**src/rtl/ramio_pkg.sv**
```systemverilog
`default_nettype none
// ============================================================================
// Module      : ramio_pkg
// Description : Shared encodings and lane helpers for the rv32i ramio port.
//               The core and ramio_bridge import the same read/write type
//               constants so both sides agree on the command encoding.
//               Contents:
//                 - read_type / write_type / access-size constants
//                 - ramio_state_e : bridge FSM states
//                 - ramio_cmd_t   : {address, read_type, write_type} command
//                 - ramio_strobe, ramio_misaligned, ramio_sign_pos helpers
// Revision    : 1.0 - initial release
// ============================================================================
package ramio_pkg;

    // Access sizes, shared by write_type and read_type[1:0].
    localparam logic [1:0] RAMIO_SIZE_NONE = 2'b00;
    localparam logic [1:0] RAMIO_SIZE_BYTE = 2'b01;
    localparam logic [1:0] RAMIO_SIZE_HALF = 2'b10;
    localparam logic [1:0] RAMIO_SIZE_WORD = 2'b11;

    // write_type encodings.
    localparam logic [1:0] RAMIO_WRITE_NONE = 2'b00;
    localparam logic [1:0] RAMIO_WRITE_SB   = 2'b01;
    localparam logic [1:0] RAMIO_WRITE_SH   = 2'b10;
    localparam logic [1:0] RAMIO_WRITE_SW   = 2'b11;

    // read_type encodings: bit 2 requests sign extension, [1:0] is the size.
    localparam logic [2:0] RAMIO_READ_NONE = 3'b000;
    localparam logic [2:0] RAMIO_READ_LBU  = 3'b001;
    localparam logic [2:0] RAMIO_READ_LHU  = 3'b010;
    localparam logic [2:0] RAMIO_READ_LB   = 3'b101;
    localparam logic [2:0] RAMIO_READ_LH   = 3'b110;
    localparam logic [2:0] RAMIO_READ_LW   = 3'b111;
    localparam int         RAMIO_READ_SIGN_BIT = 2;

    typedef enum logic [1:0] {
        RAMIO_ST_IDLE       = 2'd0,
        RAMIO_ST_READ_WAIT  = 2'd1,
        RAMIO_ST_WRITE_WAIT = 2'd2,
        RAMIO_ST_DRAIN      = 2'd3
    } ramio_state_e;

    typedef struct packed {
        logic [31:0] address;
        logic [2:0]  read_type;
        logic [1:0]  write_type;
    } ramio_cmd_t;

    // Byte enables for an access of the given size at byte offset a.
    // Half ignores a[0] and word ignores a[1:0] (truncating behaviour).
    function automatic logic [3:0] ramio_strobe(input logic [1:0] size,
                                                input logic [1:0] a);
        logic [3:0] s;
        case (size)
            RAMIO_SIZE_BYTE: s = 4'b0001 << a;
            RAMIO_SIZE_HALF: s = a[1] ? 4'b1100 : 4'b0011;
            RAMIO_SIZE_WORD: s = 4'b1111;
            default:         s = 4'b0000;
        endcase
        return s;
    endfunction

    function automatic logic ramio_misaligned(input logic [1:0] size,
                                              input logic [1:0] a);
        logic m;
        case (size)
            RAMIO_SIZE_HALF: m = a[0];
            RAMIO_SIZE_WORD: m = (a != 2'b00);
            default:         m = 1'b0;
        endcase
        return m;
    endfunction

    // Bit position of the sign bit of a right-aligned value of this size.
    function automatic logic [4:0] ramio_sign_pos(input logic [1:0] size);
        logic [4:0] p;
        case (size)
            RAMIO_SIZE_BYTE: p = 5'd7;
            RAMIO_SIZE_HALF: p = 5'd15;
            default:         p = 5'd31;
        endcase
        return p;
    endfunction

endpackage
`default_nettype wire

```
**src/rtl/ramio_bridge_byte_lane.sv**
```systemverilog
`default_nettype none
// ============================================================================
// Module      : ramio_byte_lane
// Description : Purely combinational lane logic for ramio_bridge.
//               Write side: byte strobes and replicated write data.
//               Read side : byte/half selection from the memory word plus
//                           zero or sign extension.
// Ports       : write_size/write_offset/write_data -> write_strobe, write_lanes
//               read_type/read_offset/read_word    -> read_data
// Revision    : 1.0 - initial release
// ============================================================================
module ramio_byte_lane
    import ramio_pkg::*;
(
    input  logic [1:0]  write_size,
    input  logic [1:0]  write_offset,
    input  logic [31:0] write_data,
    output logic [3:0]  write_strobe,
    output logic [31:0] write_lanes,
    input  logic [2:0]  read_type,
    input  logic [1:0]  read_offset,
    input  logic [31:0] read_word,
    output logic [31:0] read_data
);

    logic [1:0]  read_size;
    logic [4:0]  shift_amount;
    logic [4:0]  sign_pos;
    logic [31:0] shifted;
    logic        sign;

    // Replicating the data across all lanes lets the strobes alone pick
    // the destination bytes.
    always_comb begin
        write_strobe = ramio_strobe(write_size, write_offset);
        case (write_size)
            RAMIO_SIZE_BYTE: write_lanes = {4{write_data[7:0]}};
            RAMIO_SIZE_HALF: write_lanes = {2{write_data[15:0]}};
            default:         write_lanes = write_data;
        endcase
    end

    always_comb begin
        read_size = read_type[1:0];
        case (read_size)
            RAMIO_SIZE_BYTE: shift_amount = {read_offset, 3'b000};
            RAMIO_SIZE_HALF: shift_amount = {read_offset[1], 4'b0000};
            default:         shift_amount = 5'd0;
        endcase
        shifted  = read_word >> shift_amount;
        sign_pos = ramio_sign_pos(read_size);
        sign     = read_type[RAMIO_READ_SIGN_BIT] & shifted[sign_pos];
        case (read_size)
            RAMIO_SIZE_BYTE: read_data = {{24{sign}}, shifted[7:0]};
            RAMIO_SIZE_HALF: read_data = {{16{sign}}, shifted[15:0]};
            default:         read_data = shifted;
        endcase
    end

endmodule
`default_nettype wire

```
**src/rtl/ramio_bridge.sv**
```systemverilog
`default_nettype none
// ============================================================================
// Module      : ramio_bridge
// Description : Converts the rv32i core's byte-addressed byte/half/word
//               accesses into word accesses with byte strobes for the
//               cache/PSRAM controller, and produces the busy/data_out_ready
//               handshake for the core.
// Ports       : core side   - enable, read_type, write_type, address, data_in,
//                             data_out, data_out_ready, busy, error
//               memory side - mem_enable, mem_address, mem_write_strobe,
//                             mem_data_in, mem_data_out, mem_data_out_ready,
//                             mem_busy
// Options     : RAMIO_ALIGN_CHECK_EN - misaligned half/word accesses skip
//               memory, read 0, complete in one cycle and set sticky error.
//               Undefined: error is 0 and misaligned accesses are truncated.
// Revision    : 1.0 - initial release
// ============================================================================
module ramio_bridge
    import ramio_pkg::*;
#(
    parameter int MemAddressWidth = 21
) (
    input  logic                       clk,
    input  logic                       rst_n,
    input  logic                       enable,
    input  logic [2:0]                 read_type,
    input  logic [1:0]                 write_type,
    input  logic [31:0]                address,
    input  logic [31:0]                data_in,
    output logic [31:0]                data_out,
    output logic                       data_out_ready,
    output logic                       busy,
    output logic                       mem_enable,
    output logic [MemAddressWidth-1:0] mem_address,
    output logic [3:0]                 mem_write_strobe,
    output logic [31:0]                mem_data_in,
    input  logic [31:0]                mem_data_out,
    input  logic                       mem_data_out_ready,
    input  logic                       mem_busy,
    output logic                       error
);

    ramio_cmd_t   command;
    ramio_state_e state, state_d;

    // done_valid plays the role of a registered enable: it is cleared
    // whenever enable is low, so re-asserting enable with an identical
    // command is treated as a fresh request.
    logic                       done_valid, done_valid_d;
    ramio_cmd_t                 done_command, done_command_d;
    ramio_cmd_t                 pending_command, pending_command_d;
    logic                       ready_q, ready_d;
    logic [31:0]                data_out_d;
    logic                       mem_enable_d;
    logic [MemAddressWidth-1:0] mem_address_d;
    logic [3:0]                 mem_write_strobe_d;
    logic [31:0]                mem_data_in_d;

    logic        cmd_match;
    logic        new_request;
    logic        is_write;
    logic        is_read;
    logic [1:0]  access_size;
    logic        misaligned;
    logic        pending_match;
    logic [3:0]  lane_strobe;
    logic [31:0] lane_write_data;
    logic [31:0] lane_read_data;

    assign command       = '{address: address, read_type: read_type, write_type: write_type};
    assign cmd_match     = done_valid && (command == done_command);
    assign new_request   = enable && !cmd_match;
    // Writes take priority when both types are nonzero.
    assign is_write      = (write_type != RAMIO_WRITE_NONE);
    assign is_read       = !is_write && (read_type[1:0] != RAMIO_SIZE_NONE);
    assign access_size   = is_write ? write_type : read_type[1:0];
    assign pending_match = enable && (command == pending_command);

`ifdef RAMIO_ALIGN_CHECK_EN
    logic error_q, error_d;
    assign misaligned = ramio_misaligned(access_size, address[1:0]);
    assign error      = error_q;
`else
    assign misaligned = 1'b0;
    assign error      = 1'b0;
`endif

    // Both outputs are gated by rst_n so they fall with reset, without
    // waiting for a clock edge.
    assign busy           = rst_n && enable && !((state == RAMIO_ST_IDLE) && cmd_match);
    assign data_out_ready = rst_n && enable && ready_q && cmd_match;

    ramio_byte_lane u_byte_lane (
        .write_size   (write_type),
        .write_offset (address[1:0]),
        .write_data   (data_in),
        .write_strobe (lane_strobe),
        .write_lanes  (lane_write_data),
        .read_type    (pending_command.read_type),
        .read_offset  (pending_command.address[1:0]),
        .read_word    (mem_data_out),
        .read_data    (lane_read_data)
    );

    always_comb begin
        state_d            = state;
        done_valid_d       = done_valid;
        done_command_d     = done_command;
        pending_command_d  = pending_command;
        ready_d            = ready_q;
        data_out_d         = data_out;
        mem_enable_d       = mem_enable;
        mem_address_d      = mem_address;
        mem_write_strobe_d = mem_write_strobe;
        mem_data_in_d      = mem_data_in;
`ifdef RAMIO_ALIGN_CHECK_EN
        error_d            = error_q;
`endif

        case (state)
            RAMIO_ST_IDLE: begin
                if (new_request) begin
                    if ((!is_write && !is_read) || misaligned) begin
                        // Nothing to send to memory: finish in this cycle.
                        done_command_d = command;
                        done_valid_d   = 1'b1;
                        ready_d        = is_read;
                        if (is_read) begin
                            data_out_d = 32'd0;
                        end
`ifdef RAMIO_ALIGN_CHECK_EN
                        error_d = error_q | misaligned;
`endif
                    end else if (!mem_busy) begin
                        mem_enable_d      = 1'b1;
                        mem_address_d     = address[MemAddressWidth+1:2];
                        pending_command_d = command;
                        done_valid_d      = 1'b0;
                        ready_d           = 1'b0;
                        if (is_write) begin
                            mem_write_strobe_d = lane_strobe;
                            mem_data_in_d      = lane_write_data;
                            state_d            = RAMIO_ST_WRITE_WAIT;
                        end else begin
                            mem_write_strobe_d = 4'b0000;
                            state_d            = RAMIO_ST_READ_WAIT;
                        end
                    end
                end
            end

            RAMIO_ST_READ_WAIT: begin
                if (mem_data_out_ready) begin
                    mem_enable_d = 1'b0;
                    state_d      = RAMIO_ST_IDLE;
                    // A result for a command the core has since abandoned
                    // is dropped; the new command is picked up from Idle.
                    if (pending_match) begin
                        data_out_d     = lane_read_data;
                        ready_d        = 1'b1;
                        done_command_d = pending_command;
                        done_valid_d   = 1'b1;
                    end
                end else if (!pending_match) begin
                    state_d = RAMIO_ST_DRAIN;
                end
            end

            RAMIO_ST_WRITE_WAIT: begin
                if (!mem_busy) begin
                    mem_enable_d       = 1'b0;
                    mem_write_strobe_d = 4'b0000;
                    done_command_d     = pending_command;
                    done_valid_d       = 1'b1;
                    ready_d            = 1'b0;
                    state_d            = RAMIO_ST_IDLE;
                end
            end

            RAMIO_ST_DRAIN: begin
                if (mem_data_out_ready) begin
                    mem_enable_d = 1'b0;
                    state_d      = RAMIO_ST_IDLE;
                end
            end

            default: begin
                state_d = RAMIO_ST_IDLE;
            end
        endcase

        done_valid_d = done_valid_d & enable;
    end

    always_ff @(posedge clk or negedge rst_n) begin
        if (!rst_n) begin
            state            <= RAMIO_ST_IDLE;
            done_valid       <= 1'b0;
            done_command     <= '0;
            pending_command  <= '0;
            ready_q          <= 1'b0;
            data_out         <= 32'd0;
            mem_enable       <= 1'b0;
            mem_address      <= '0;
            mem_write_strobe <= 4'b0000;
            mem_data_in      <= 32'd0;
        end else begin
            state            <= state_d;
            done_valid       <= done_valid_d;
            done_command     <= done_command_d;
            pending_command  <= pending_command_d;
            ready_q          <= ready_d;
            data_out         <= data_out_d;
            mem_enable       <= mem_enable_d;
            mem_address      <= mem_address_d;
            mem_write_strobe <= mem_write_strobe_d;
            mem_data_in      <= mem_data_in_d;
        end
    end

`ifdef RAMIO_ALIGN_CHECK_EN
    always_ff @(posedge clk or negedge rst_n) begin
        if (!rst_n) begin
            error_q <= 1'b0;
        end else begin
            error_q <= error_d;
        end
    end
`endif

endmodule
`default_nettype wire

```
**config.mk**
```make
export PLATFORM = asap7
export DESIGN_NAME = ramio_bridge
export DESIGN_NICKNAME = d
export VERILOG_FILES = /design/src/rtl/ramio_pkg.sv /design/src/rtl/ramio_bridge_byte_lane.sv /design/src/rtl/ramio_bridge.sv
export SDC_FILE = /design/constraint.sdc
export NUM_CORES = 1
export LEC_CHECK = 0
export BUFFER_PORTS_ARGS = -buffer_cell BUFx2_ASAP7_75t_R
export CAP_MARGIN = 20
export CORE_MARGIN = 2
export CORE_UTILIZATION = 62
export CORNER = BC
export DETAILED_ROUTE_END_ITERATION = 7
export GPL_ROUTABILITY_DRIVEN = 0
export PLACE_DENSITY = 0.92
export SLEW_MARGIN = 40
export SYNTH_ARGS = -nofsm -noshare
export SYNTH_HDL_FRONTEND = slang
export SYNTH_SLANG_ARGS = --single-unit
export TNS_END_PERCENT = 30
```
**constraint.sdc**
```tcl
# times in ps, capacitances in fF
create_clock -name clk -period 830 [get_ports clk]
set_input_delay 166 -clock clk [delete_from_list [all_inputs] [get_ports clk]]
set_output_delay 166 -clock clk [all_outputs]
set_load 2 [all_outputs]
```
**asap7_excerpts/config.mk**
```make
# Some lines of asap7/config.mk
# A value set with ?= is a default, which the design's own settings replace.
export DONT_USE_CELLS          = *x1p*_ASAP7* *xp*_ASAP7*
export DONT_USE_CELLS          += SDF* ICG*
export MIN_ROUTING_LAYER       ?= M2
export MIN_CLK_ROUTING_LAYER   ?= M4
export MAX_ROUTING_LAYER       ?= M7
```
**asap7_excerpts/tech.lef**
```lef
# Some lines of asap7/lef/asap7_tech_1x_201209.lef
LAYER M2
  TYPE ROUTING ;
  DIRECTION HORIZONTAL ;
  WIDTH 0.018 ;
  PITCH 0.045 0.036 ;
END M2
LAYER M3
  TYPE ROUTING ;
  DIRECTION VERTICAL ;
  PITCH 0.036 ;
  WIDTH 0.018 ;
END M3
LAYER M4
  TYPE ROUTING ;
  DIRECTION HORIZONTAL ;
  PITCH 0.048 ;
  WIDTH 0.024 ;
END M4
LAYER M5
  TYPE ROUTING ;
  DIRECTION VERTICAL ;
  PITCH 0.048 ;
  WIDTH 0.024 ;
END M5
LAYER M6
  TYPE ROUTING ;
  DIRECTION HORIZONTAL ;
  PITCH 0.064 ;
  WIDTH 0.032 ;
END M6
LAYER M7
  TYPE ROUTING ;
  DIRECTION VERTICAL ;
  PITCH 0.064 ;
  WIDTH 0.032 ;
  TYPE ROUTING ;
  DIRECTION VERTICAL ;
END M7
# Some lines of asap7/lef/asap7sc7p5t_28_R_1x_220121a.lef
SITE asap7sc7p5t
  CLASS CORE ;
  SIZE 0.054 BY 0.270 ;
END asap7sc7p5t
```
**asap7_excerpts/setRC.tcl**
```tcl
# Some lines of asap7/setRC.tcl
# kohm/um and fF/um, for estimates until the routed wires are extracted.
set_layer_rc -layer M2 -resistance 4.62311E-02 -capacitance 1.84542E-01
set_layer_rc -layer M3 -resistance 3.63251E-02 -capacitance 1.53955E-01
set_layer_rc -layer M4 -resistance 2.03083E-02 -capacitance 1.89434E-01
set_layer_rc -layer M5 -resistance 1.93005E-02 -capacitance 1.71593E-01
set_layer_rc -layer M6 -resistance 1.18619E-02 -capacitance 1.76146E-01
set_layer_rc -layer M7 -resistance 1.25311E-02 -capacitance 1.47030E-01
set_wire_rc -signal -resistance 3.23151E-02 -capacitance 1.73323E-01
set_wire_rc -clock -resistance 5.13971E-02 -capacitance 1.44549E-01
```
**asap7_excerpts/cells.lib**
```liberty
/* Excerpt of the cell library that the flow read, with its values unchanged. Cells: for some kinds
   of gate, the type with the most total area after synthesis of run 1. It also covers part of the
   worst setup path after layout of run 1. Some of that path's arcs have their delay table, in full.
   Units and nominal conditions, the same in each file, are given once. Everything else is left out.
   */
/* asap7/lib/NLDM/asap7sc7p5t_AO_RVT_FF_nldm_211120.lib.gz */
library (asap7sc7p5t_AO_RVT_FF_nldm_211120) {
  delay_model : table_lookup;
  capacitive_load_unit (1,ff);
  leakage_power_unit : "1pW";
  time_unit : "1ps";
  voltage_unit : "1V";
  nom_temperature : 0;
  nom_voltage : 0.77;
  operating_conditions (PVT_0P77V_0C) {
    process : 1;
    temperature : 0;
    voltage : 0.77;
  }
  cell (AO21x1_ASAP7_75t_R) {
    area : 0.08748;
    leakage_power () {
      value : 82.0151;
    }
    pin (Y) {
      direction : output;
      function : "(A1 * A2) + (B)";
    }
    pin (A1) {
      direction : input;
      capacitance : 0.620008;
    }
    pin (A2) {
      direction : input;
      capacitance : 0.634173;
    }
    pin (B) {
      direction : input;
      capacitance : 0.634463;
    }
  }
}
/* asap7/lib/NLDM/asap7sc7p5t_INVBUF_RVT_FF_nldm_220122.lib.gz */
library (asap7sc7p5t_INVBUF_RVT_FF_nldm_211120) {
  lu_table_template (delay_template_7x7_x1) {
    variable_1 : input_net_transition;
    variable_2 : total_output_net_capacitance;
  }
  cell (BUFx2_ASAP7_75t_R) {
    area : 0.0729;
    pin (Y) {
      direction : output;
      function : "A";
      timing () {
        related_pin : "A";
        timing_sense : positive_unate;
        timing_type : combinational;
        cell_fall (delay_template_7x7_x1) {
          index_1 ("5, 10, 20, 40, 80, 160, 320");
          index_2 ("1.44, 2.88, 5.76, 11.52, 23.04, 46.08, 92.16");
          values ( \
            "13.3951, 15.6055, 19.421, 26.363, 39.8217, 66.6058, 120.096", \
            "15.033, 17.2451, 21.0313, 27.9712, 41.4448, 68.2199, 121.71", \
            "18.1586, 20.3794, 24.1683, 31.066, 44.5322, 71.325, 124.821", \
            "22.9131, 25.2633, 29.1814, 36.1697, 49.6531, 76.4239, 129.922", \
            "29.5341, 32.0679, 36.0939, 43.2757, 56.7233, 83.4518, 136.725", \
            "38.7051, 41.5085, 45.8997, 53.2235, 66.7106, 93.3994, 146.873", \
            "51.8613, 55.0698, 59.9474, 67.7138, 81.4166, 108.192, 161.789" \
          );
        }
      }
    }
    pin (A) {
      direction : input;
      capacitance : 0.577042;
    }
  }
  cell (INVx1_ASAP7_75t_R) {
    area : 0.04374;
    leakage_power () {
      value : 32.6162;
    }
    pin (Y) {
      direction : output;
      function : "!A";
    }
    pin (A) {
      direction : input;
      capacitance : 0.683716;
    }
  }
}
/* asap7/lib/NLDM/asap7sc7p5t_OA_RVT_FF_nldm_211120.lib.gz */
library (asap7sc7p5t_OA_RVT_FF_nldm_211120) {
  cell (OA211x2_ASAP7_75t_R) {
    area : 0.11664;
    leakage_power () {
      value : 109.87;
    }
    pin (Y) {
      direction : output;
      function : "(A1 * B * C) + (A2 * B * C)";
    }
    pin (A1) {
      direction : input;
      capacitance : 0.541166;
    }
    pin (A2) {
      direction : input;
      capacitance : 0.570419;
    }
    pin (B) {
      direction : input;
      capacitance : 0.437017;
    }
    pin (C) {
      direction : input;
      capacitance : 0.447261;
    }
  }
}
/* asap7/lib/NLDM/asap7sc7p5t_SIMPLE_RVT_FF_nldm_211120.lib.gz */
library (asap7sc7p5t_SIMPLE_RVT_FF_nldm_250407) {
  lu_table_template (delay_template_7x7) {
    variable_1 : input_net_transition;
    variable_2 : total_output_net_capacitance;
  }
  cell (AND4x1_ASAP7_75t_R) {
    area : 0.10206;
    pin (Y) {
      direction : output;
      function : "(A * B * C * D)";
      timing () {
        related_pin : "A";
        timing_sense : positive_unate;
        timing_type : combinational;
        cell_rise (delay_template_7x7) {
          index_1 ("5, 10, 20, 40, 80, 160, 320");
          index_2 ("0.72, 1.44, 2.88, 5.76, 11.52, 23.04, 46.08");
          values ( \
            "19.0343, 21.9196, 26.763, 35.1599, 50.6907, 81.0058, 141.408", \
            "20.1919, 23.0759, 27.9072, 36.3079, 51.8426, 82.1656, 142.56", \
            "22.7831, 25.654, 30.4707, 38.8797, 54.4157, 84.7502, 145.151", \
            "26.5672, 29.4923, 34.4487, 42.9974, 58.6001, 88.9564, 149.341", \
            "32.1184, 34.9977, 39.8546, 48.3928, 64.3509, 94.8272, 155.25", \
            "40.0788, 43.1041, 48.04, 56.4887, 72.2056, 102.867, 163.706", \
            "51.695, 55.0358, 60.1976, 68.893, 84.6204, 115.229, 175.99" \
          );
        }
      }
    }
    pin (A) {
      direction : input;
      capacitance : 0.65759;
    }
    pin (B) {
      direction : input;
      capacitance : 0.613859;
    }
    pin (C) {
      direction : input;
      capacitance : 0.612111;
    }
    pin (D) {
      direction : input;
      capacitance : 0.630056;
    }
  }
  cell (NAND2x1_ASAP7_75t_R) {
    area : 0.08748;
    cell_leakage_power : 73.0228;
    leakage_power () {
      value : 73.0228;
    }
    pin (Y) {
      direction : output;
      function : "(!A) + (!B)";
    }
    pin (A) {
      direction : input;
      capacitance : 1.07898;
    }
    pin (B) {
      direction : input;
      capacitance : 1.08055;
    }
  }
  cell (NAND3x1_ASAP7_75t_R) {
    area : 0.16038;
    pin (Y) {
      direction : output;
      function : "(!A) + (!B) + (!C)";
      timing () {
        related_pin : "B";
        timing_sense : negative_unate;
        timing_type : combinational;
        cell_fall (delay_template_7x7) {
          index_1 ("5, 10, 20, 40, 80, 160, 320");
          index_2 ("0.72, 1.44, 2.88, 5.76, 11.52, 23.04, 46.08");
          values ( \
            "6.46489, 7.92245, 10.7867, 16.4619, 27.7854, 50.3906, 95.598", \
            "7.39257, 9.00735, 11.9068, 17.6037, 28.9277, 51.5575, 96.7517", \
            "8.5827, 10.4548, 13.7875, 19.7356, 31.0854, 53.7185, 98.9277", \
            "9.99631, 12.3912, 16.458, 23.3216, 35.3422, 58.007, 103.246", \
            "10.968, 14.2238, 19.666, 28.327, 42.36, 66.5594, 111.866", \
            "10.3277, 14.9019, 22.3271, 34.0246, 52.087, 80.522, 128.941", \
            "6.11377, 12.363, 22.4742, 38.4342, 62.6784, 99.2801, 156.794" \
          );
        }
      }
    }
    pin (A) {
      direction : input;
      capacitance : 1.42068;
    }
    pin (B) {
      direction : input;
      capacitance : 1.38196;
    }
    pin (C) {
      direction : input;
      capacitance : 1.33341;
    }
  }
}
/* asap7/lib/NLDM/asap7sc7p5t_SEQ_RVT_FF_nldm_220123.lib */
library (asap7sc7p5t_SEQ_RVT_FF_nldm_220123) {
  cell (DFFASRHQNx1_ASAP7_75t_R) {
    area : 0.37908;
    leakage_power () {
      value : 190.671;
    }
    pin (QN) {
      direction : output;
      function : "IQN";
    }
    pin (CLK) {
      direction : input;
      capacitance : 0.503152;
    }
    pin (D) {
      direction : input;
      capacitance : 0.623429;
    }
    pin (RESETN) {
      direction : input;
      capacitance : 0.802909;
    }
    pin (SETN) {
      direction : input;
      capacitance : 1.16446;
    }
    ff (IQN,IQNN) {
      clear : "!SETN";
      clocked_on : "CLK";
      next_state : "!D";
      preset : "!RESETN";
    }
  }
}
```
* The excerpt's cells in the synthesized netlist of run 1
** Cells by type
- DFFASRHQNx1 :: count 147, area of all instances 55.725 um^2
- NAND2x1 :: count 109, area of all instances 9.535 um^2
- OA211x2 :: count 79, area of all instances 9.215 um^2
- AO21x1 :: count 79, area of all instances 6.911 um^2
- INVx1 :: count 139, area of all instances 6.080 um^2
- BUFx2 :: count 65, area of all instances 4.738 um^2
- AND4x1 :: count 38, area of all instances 3.878 um^2
- NAND3x1 :: count 3, area of all instances 0.481 um^2
- types not in the excerpt (34) :: count 434, area of all instances 52.459 um^2
- all cells :: count 1093, area of all instances 149.022 um^2

* Cell delays on the worst setup path of the routed design of run 1
Extracted parasitics: loads include the wires, and delays are computed at the effective capacitance, not at the whole load.
** Launch
- Path kind :: input-to-output
- Arrival at the input port :: 166.0 ps
** Arc by arc
- BUFx2 :: arc A->Y, edge in and out rise->rise, wire delay to the input 0.1 ps, input slew 0.4 ps, fanout 53, load 49.11 fF, arc delay 71.1 ps, output arrival 237.3 ps
- OR2x2 :: arc B->Y, edge in and out rise->rise, wire delay to the input 8.6 ps, input slew 161.9 ps, fanout 2, load 1.67 fF, arc delay 33.8 ps, output arrival 279.6 ps
- AND4x1 :: arc A->Y, edge in and out rise->rise, wire delay to the input 0.2 ps, input slew 12.5 ps, fanout 1, load 1.50 fF, arc delay 23.9 ps, output arrival 303.7 ps
- NAND3x1 :: arc B->Y, edge in and out rise->fall, wire delay to the input 0.1 ps, input slew 15.2 ps, fanout 1, load 0.73 fF, arc delay 8.0 ps, output arrival 311.9 ps
- OR4x1 :: arc B->Y, edge in and out fall->fall, wire delay to the input 0.1 ps, input slew 9.4 ps, fanout 4, load 3.14 fF, arc delay 32.8 ps, output arrival 344.7 ps
- OR2x2 :: arc B->Y, edge in and out fall->fall, wire delay to the input 0.1 ps, input slew 22.6 ps, fanout 22, load 18.56 fF, arc delay 37.5 ps, output arrival 382.2 ps
- OA211x2 :: arc A1->Y, edge in and out fall->fall, wire delay to the input 1.6 ps, input slew 57.4 ps, fanout 1, load 1.37 fF, arc delay 32.2 ps, output arrival 416.0 ps
- BUFx2 :: arc A->Y, edge in and out fall->fall, wire delay to the input 0.2 ps, input slew 11.1 ps, fanout 1, load 2.32 fF, arc delay 16.6 ps, output arrival 432.9 ps
** At the end point
- Arrival :: 433.1 ps
- Required time :: 664.0 ps
- Path slack :: 230.9 ps

==> impl_metrics.ini, run 1 <==
[outcome]
status = finished, final reports clean

[sta]
finalHoldViolations = 0
rsz0062_at_grt = no
finalCritPeriodShare = 0.722
drv_slew = 0
clock.fmax_mhz = 1670
finalSetupTns_ps = 0
skew_ps = 4.77
finalSetupViolations = 0
fin_crit_ps = 599
slew_headroom = 0.448
final.setup.worst_slack_ps = 231
worst_slew_pin_slew_ps = 177

[detailed_routing]
post_drt_wl_per_cell_um = 2.54
drc = 0
drt-total-wl_mm = 3.77
antenna_left = 0
viasPerCell = 7.97
drt_iter0_drc = 419
dr.pass1.iters = 4
num_vias = 11806

[floorplanning]
fp.dieH_um = 19.5
start_util = 0.638
ios = 199
row_count = 56
die_area_um2 = 380
dieWidth_um = 19.5
core_um2 = 234

[min_path]
min_delay_path_depth = 1
holdPathEnd = mem_write_strobe[3]$_DFFE_PN0P_
min-delay-start = mem_write_strobe[3]$_DFFE_PN0P_
hold_path_class = flip-flop to flip-flop

[global_route]
grt_pass1_wl_mm = 5.76
grt_pass1_vias = 10521
grt_max_degree = 75
grtUsageTotal = 0.116
grt_overflow = 0

[place]
port_buffers = 197
dp_worst_setup_slack_ps = 234
dp_cells = 1449
hpwl_mm = 2.84

[yosys]
ys_types = 42
ys_async_sr_fraction = 1.00
ys_top_cells_by_area = DFFASRHQNx1 (37%), NAND2x1 (6.4%), OA211x2 (6.2%)
yosys.area.top_type_share = 0.374
synthCells = 1093
yosysSeqAreaShare = 0.374
syn-cell-area_um2 = 149
ys_warn_count = 1
ys.flop_type = DFFASRHQNx1
syn_avg_cell_area_um2 = 0.136
yosysTopAreaCell = DFFASRHQNx1
yosys_register_bits = 147

[clock_tree]
cts.hold.buffers_added = 0
clock-sinks = 147
cts_buffers = 17
cts_tree = built
post-cts-setup-buffers = 0
clk_latency_ps = 64
htree_levels = 4
clk_path_buf_depth = 2
cts_root_buf = BUFx4
path_clk_slew_ps = 12
post_cts_resize_count = 0

[critical_path]
reg2reg_slack_ps = 450
worst_ep_arrival_time_ps = 433
timing.rr.start = done_command[16]$_DFFE_PN0P_
cpLargestDelayFamily = simple AND/OR/NAND/NOR gates
critical-path-slowest-cell = BUFx2
worst-setup-path-type = input pin to primary output
r2r-end = pending_command[34]$_DFFE_PN0P_
path_cells = BUFx2, OR2x2, AND4x1, NAND3x1, OR4x1, OR2x2, OA211x2, BUFx2
critPathMaxStageDelay_ps = 71
crit_buf_inv = 2
rr_worst_depth = 8
cp-end-kind = primary output
cp.required_ps = 664
cp_max_fo = 53
critPathLaunchType = input pin

[finish]
final_common_cell = BUFx2
synthToLayoutAreaGrowth_pct = 14.0
layout-drive-gt1-share = 0.363
final_util = 0.727
stdcell_count = 1481
num_antenna_cells = 0
final_cell_mix = BUFx2 (196), DFFASRHQNx1 (147), TIEHIx1 (147)
finalNetCount = 1462

[pwr]
power.total_mw = 1.45
leakage_nw = 92.9
ir_drop_uv = 2920
power_density_nw_per_um2 = 8550

[job]
maxCapViolations = 0
==> metal layers <==
| layer | GRT usage | vias to the layer above | wire [um] | part of all wire |
|---|---|---|---|---|
| M2 | 0.256 | 6194 | 1150 | 0.31 |
| M3 | 0.226 | 1235 | 1790 | 0.48 |
| M6 | 0 | 4 | 5 | 0.0013 |
| M4 | 0.0340 | 221 | 537 | 0.14 |
| M1 | - | 4138 | - | - |
| M7 | 0.00132 | - | 5 | 0.0013 |
| M5 | 0.0547 | 14 | 277 | 0.074 |
==> layout make-up <==
| cell class | instances | area [um^2] |
|---|---|---|
| clock buffers | 20 | 4.01 |
| clock inverters | 12 | 1.55 |
| fillers | 1150 | 63.6 |
| inverters | 139 | 6.08 |
| multi-input cells | 699 | 76.9 |
| flip-flops and latches | 147 | 55.7 |
| well taps | 112 | 3.27 |
| tie cells | 148 | 6.47 |
| repair buffers | 204 | 15.9 |
==> worst max path at each step <==
stage / start / end / slack [ps] / cells past startpoint
2_1_floorplan: address[1] / busy / 316 / 9
3_3_place_gp: write_type[1] / busy / 235 / 8
3_5_place_dp: write_type[1] / busy / 234 / 8
4_1_cts: write_type[1] / busy / 233 / 8
5_1_grt: write_type[1] / busy / 223 / 8
6_report: write_type[1] / busy / 231 / 8
==> synth_stat cells (27+ instances only) <==
cell type / instances
INVx1: 139
DFFASRHQNx1: 147
NAND2x1: 109
AND4x1: 38
AO21x1: 79
OA211x2: 79
BUFx2: 65
AND2x2: 44
AOI22x1: 44
OA21x2: 34
AOI21x1: 43
AND3x1: 54
OR2x2: 27
XOR2x2: 34
==> registers in the layout (all words and copies together), names as in the netlist <==
register,count
data_out,32
done_valid,1
ready_q,1
mem_write_strobe,4
mem_address,20
mem_enable,1
state,2
done_command,37
mem_data_in,32
pending_command,17
==> report_power, final <==
| group | total, mW | leakage (nW) | internal [mW] | switching (mW) |
|---|---|---|---|---|
| logic | 0.690 | 70.7 | 0.340 | 0.350 |
| registers | 0.497 | 17.5 | 0.387 | 0.109 |
| clock network | 0.266 | 4.69 | 0.145 | 0.120 |
==> kinds of logic (layout without fill, tap and decap cells) <==
| family | after synthesis | after routing | synth area share |
|---|---|---|---|
| and+or+nand+nor | 316 | 316 | 0.200 |
| buffers and inverters | 245 | 375 | 0.110 |
| other | 2 | 148 | 0.000587 |
| DFF | 147 | 147 | 0.374 |
| AOI/OAI and AO/OA | 342 | 342 | 0.271 |
| xor gates and xnor gates | 39 | 39 | 0.0423 |
| adders and majority gates | 2 | 2 | 0.00176 |
==> metrics by stage <==
stage               hold slack (ps)  area [um^2]
floorplan                      36.9          155
global placement               38.9          163
detailed placement             38.9          164
CTS                            39.2          170
global route                   40.3          170
finish                         39.1          170
No activity file was read; power rests on OpenSTA's default activity.
==> run 2: changes to the inputs <==
- ABC_AREA: not set -> 1
- CORE_UTILIZATION: 62 -> 59
- PLACE_DENSITY: 0.92 -> 0.87
- clock period: 830 -> 620 ps (I/O delays scaled with it)
==> impl_metrics.ini, run 2 <==
[outcome]
status = finished, final reports clean

[finish]
largest_register_ffs = 37
synthToLayoutAreaGrowth_pct = 13.1
stdcell_count = 1889
final_common_cell = NAND2x1
layout-drive-gt1-share = 0.206
final_area_um2 = 203
final_cell_mix = NAND2x1 (258), INVx1 (217), BUFx2 (199)
final_util = 0.676
num_antenna_cells = 0
finalNetCount = 1854
reg_top3 = done_command x37, data_out x32, mem_data_in x32
top_register = done_command

[sta]
skew_ps = 4.79
worst_slew_pin_slew_ps = 187
clock.fmax_mhz = 2230
drv_slew = 0
finalHoldViolations = 0
slew_headroom = 0.416
finalSetupViolations = 0
holdWs_ps = 45.1
finalCritPeriodShare = 0.722
fin_crit_ps = 448
rsz0062_at_grt = no
finalSetupTns_ps = 0
final.setup.worst_slack_ps = 172

[clock_tree]
htree_levels = 4
post-cts-setup-buffers = 0
cts_buffers = 17
clock-sinks = 147
cts_tree = built
cts.hold.buffers_added = 0
clk_path_buf_depth = 2
clk_latency_ps = 65
cts_root_buf = BUFx4
post_cts_resize_count = 0
path_clk_slew_ps = 14

[floorplanning]
dieWidth_um = 21.4
ios = 199
row_count = 64
fp.dieH_um = 21.4
start_util = 0.598
core_um2 = 300
die_area_um2 = 460

[yosys]
yosysSeqAreaShare = 0.310
syn-cell-area_um2 = 180
syn_avg_cell_area_um2 = 0.122
yosys_register_bits = 147
ys_warn_count = 1
ys_async_sr_fraction = 1.00
synth_common_cells = NAND2x1 (259), INVx1 (217), NOR2x1 (156)
synthCells = 1476
yosys.area.top_type_share = 0.310
yosysTopAreaCell = DFFASRHQNx1
ys.flop_type = DFFASRHQNx1
synth_most_common_cell = NAND2x1
ys_types = 38
ys_top_cells_by_area = DFFASRHQNx1 (31%), NAND2x1 (13%), OAI21x1 (10%)

[place]
port_buffers = 197
hpwl_mm = 3.45
place_area_um2 = 198
dp_worst_setup_slack_ps = 140
dp_cells = 1855

[critical_path]
cpLargestDelayFamily = simple AND/OR/NAND/NOR gates
path_common_cell = NAND2x1
cp.required_ps = 677
cp-end-kind = flip-flop
worst-setup-path-type = flip-flop to flip-flop
path_cells = INVx1, NAND2x1, INVx1, NAND2x1, AO21x1, NAND2x1, AND2x2, OAI21x1, OAI21x1, NAND3x1, NAND2x1
rr_worst_depth = 11
critPathMaxStageDelay_ps = 103
cp_max_fo = 31
worst_ep_arrival_time_ps = 505
crit_buf_inv = 2
critPathLaunchType = flip-flop
critical-path-slowest-cell = NAND2x1
cp.depth = 11

[detailed_routing]
viasPerCell = 7.23
drc = 0
dr.pass1.iters = 4
antenna_left = 0
num_vias = 13656
drt-total-wl_mm = 4.37
post_drt_wl_per_cell_um = 2.31
drt_iter0_drc = 358

[global_route]
grt_pass1_wl_mm = 6.64
grt_pass1_vias = 12311
grtUsageTotal = 0.113
grt_overflow = 0
grt_max_degree = 94

[min_path]
min_delay_path_depth = 3
hold_path_class = flip-flop to flip-flop

[pwr]
power_density_nw_per_um2 = 13400
leakage_nw = 103
ir_drop_uv = 4450
power.total_mw = 2.73

[job]
maxCapViolations = 0
run 2: cell types whose count changed in the layout (fill, tap and decap cells not counted), moves of 38 or more:
cell,previous run,this run
OAI21x1,1,154
NOR2x1,5,156
NAND2x1,108,258
NAND3x1,3,89
INVx1,139,217
OA211x2,79,9
AO21x1,79,125
AOI22x1,44,6
run 2: logic make-up after synthesis:
kind of cell,synth area share
simple gates,0.346
xor+xnor,0.0358
compound gates,0.205
buf+inv,0.103
other cells,0.000487
flops,0.310
run 2: final timing paths:
| path | start | to | slack [ps] |
|---|---|---|---|
| max | pending_command[5]$_DFFE_PN0P_ | data_out[25]$_DFFE_PN0P_ | 172 |
| min | mem_data_in[28]$_DFFE_PN0P_ | mem_data_in[28]$_DFFE_PN0P_ | 45 |
| max reg2reg | pending_command[5]$_DFFE_PN0P_ | data_out[25]$_DFFE_PN0P_ | 172 |
| min reg2reg | mem_data_in[28]$_DFFE_PN0P_ | mem_data_in[28]$_DFFE_PN0P_ | 45 |
| max in group asynchronous | rst_n | pending_command[31]$_DFFE_PN0P_ | 423 |
| min in group asynchronous | rst_n | pending_command[36]$_DFFE_PN0P_ | 78 |
run 2: worst reg2reg max path, delay by kind of cell, from the launching register on:
kind / cells / stage delay, ps
AOI/OAI and AO/OA: 3 / 120
buffers and inverters: 2 / 92
DFF: 1 / 53
and+or+nand+nor: 6 / 177
run 2: area by class of cell:
class,count,area (um^2)
tie cells,148,6.47
well taps,128,3.73
inverters,223,9.90
fillers,1563,97.3
clock buffers,21,3.82
flip-flops and latches,147,55.7
clock inverters,11,1.15
repair buffers,212,16.9
multi-input cells,999,105
run 2: power breakdown:
group | internal (mW) | switching [mW] | total (mW)
Sequential | 0.593 | 0.129 | 0.722
Combinational | 0.652 | 1.02 | 1.67
Clock | 0.180 | 0.157 | 0.337
run 2: metal layers:
metal / GRT usage / wire [um]
M2: 0.250 / 1430
M3: 0.236 / 2200
M4: 0.0314 / 545
M5: 0.0342 / 199
M6: 0 / 0
M7: 0 / 0
==> run 3: changes to the inputs <==
- clock period: 620 -> 450 ps (I/O delays scaled with it)
==> impl_metrics.ini, run 3 (same netlist as run 2, synthesis figures left out) <==
[critical_path]
reg2reg_slack_ps = 99
worst_ep_arrival_time_ps = 266
cp.required_ps = 360
path_common_cell = OR4x1
cp-end-kind = primary output
critPathMaxStageDelay_ps = 53
r2r-end = data_out[28]$_DFFE_PN0P_
rr_worst_depth = 12
startpoint = done_command[19]$_DFFE_PN0P_
timing.rr.start = pending_command[2]$_DFFE_PN0P_
path_cells = NAND2x1, INVx1, OR4x1, OR4x1, NOR2x1, AND5x1, BUFx2
crit_buf_inv = 2
critical-path-slowest-cell = DFFASRHQNx1
cp_max_fo = 4
critPathLaunchType = flip-flop
cpLargestDelayFamily = simple AND/OR/NAND/NOR gates
worst-setup-path-type = flip-flop to primary output

[sta]
finalCritPeriodShare = 0.792
slew_headroom = 0.531
worst_slew_pin_slew_ps = 150
final.setup.worst_slack_ps = 93.6
drv_slew = 0
skew_ps = 7.44
finalSetupTns_ps = 0
holdWs_ps = 30.7
rsz0062_at_grt = no
clock.fmax_mhz = 2810
finalHoldViolations = 0
finalSetupViolations = 0
fin_crit_ps = 356

[clock_tree]
cts.hold.buffers_added = 0
clk_latency_ps = 67
cts_buffers = 17
clk_path_buf_depth = 2
post-cts-setup-buffers = 0
cts_root_buf = BUFx4
cts_tree = built
path_clk_slew_ps = 13
clock-sinks = 147
post_cts_resize_count = 0
htree_levels = 4

[pwr]
power_density_nw_per_um2 = 18400
ir_drop_uv = 7860
leakage_nw = 104
power.total_mw = 3.76

[place]
dp_worst_setup_slack_ps = 84.9
hpwl_mm = 3.52
port_buffers = 197
dp_cells = 1861

[finish]
top_register = done_command
multi_input_area_um2 = 105
reg_top3 = done_command x37, data_out x32, mem_data_in x32
stdcell_count = 1896
nFillCells = 1592
final_cell_mix = NAND2x1 (258), INVx1 (217), BUFx2 (197)
layout-drive-gt1-share = 0.209
num_antenna_cells = 0
largest_register_ffs = 37
seq_area_um2 = 55.7
final_common_cell = NAND2x1
finalNetCount = 1861
synthToLayoutAreaGrowth_pct = 13.7

[global_route]
grt_pass1_wl_mm = 6.75
grt_max_degree = 116
grt_overflow = 0
grt_pass1_vias = 12538
grtUsageTotal = 0.115

[floorplanning]
row_count = 64
core_um2 = 300
start_util = 0.598
ios = 199
dieWidth_um = 21.4
die_area_um2 = 460
fp.dieH_um = 21.4

[detailed_routing]
dr.pass1.iters = 6
num_vias = 13696
viasPerCell = 7.22
post_drt_wl_per_cell_um = 2.35
drt_iter0_drc = 420
drc = 0
antenna_left = 0
drt-total-wl_mm = 4.46

[job]
maxCapViolations = 0

[min_path]
hold_path_class = input pin to async pin

[outcome]
status = finished, final reports clean
==> run 3: changes by cell type in the layout (fill, tap and decap cells not counted), sizes merged <==
cell,previous run,this run
BUF,233,239
CKINVDC,1,2
==> run 3: area by class of cell <==
cell class                 count  share of cell area
multi-input combinational    999               0.516
sequential                   147               0.273
timing repair buffer         219              0.0855
inverter                     223              0.0485
tie                          148              0.0317
clock buffer                  20              0.0191
tap                          128              0.0183
clock inverter                12             0.00764
==> run 3: power by group <==
part / switching, mW / internal (mW) / leakage (nW)
registers: 0.177 / 0.817 / 16.5
clock network: 0.225 / 0.261 / 4.60
logic: 1.41 / 0.870 / 83.2
==> run 3: worst max-delay path by stage <==
stage	depth (start not counted)	end	slack [ps]
final	7	data_out_ready	94
after global routing	7	data_out_ready	87
after CTS	7	data_out_ready	95
after detailed placement	14	mem_address[16]$_DFFE_PN0P_	85
after floorplan	7	data_out_ready	142
after global placement	14	mem_address[14]$_DFFE_PN0P_	90
==> run 3: layer usage <==
metal | vias to the layer above | part of all wire | track usage | wire length [um]
M1 | 5090 | - | - | -
M2 | 7353 | 0.32 | 0.240 | 1410
M3 | 1052 | 0.50 | 0.240 | 2220
M4 | 195 | 0.12 | 0.0361 | 541
M5 | 4 | 0.064 | 0.0465 | 286
M6 | 2 | 0 | 0 | 0
M7 | - | 0 | 0 | 0
==> run 3: metrics by stage <==
| step | area [um^2] | util |
|---|---|---|
| floorplan | 186 | - |
| global placement | 198 | 0.658 |
| finish | 204 | 0.680 |
| CTS | 203 | 0.676 |
| global route | 204 | 0.680 |
| detailed placement | 198 | 0.658 |
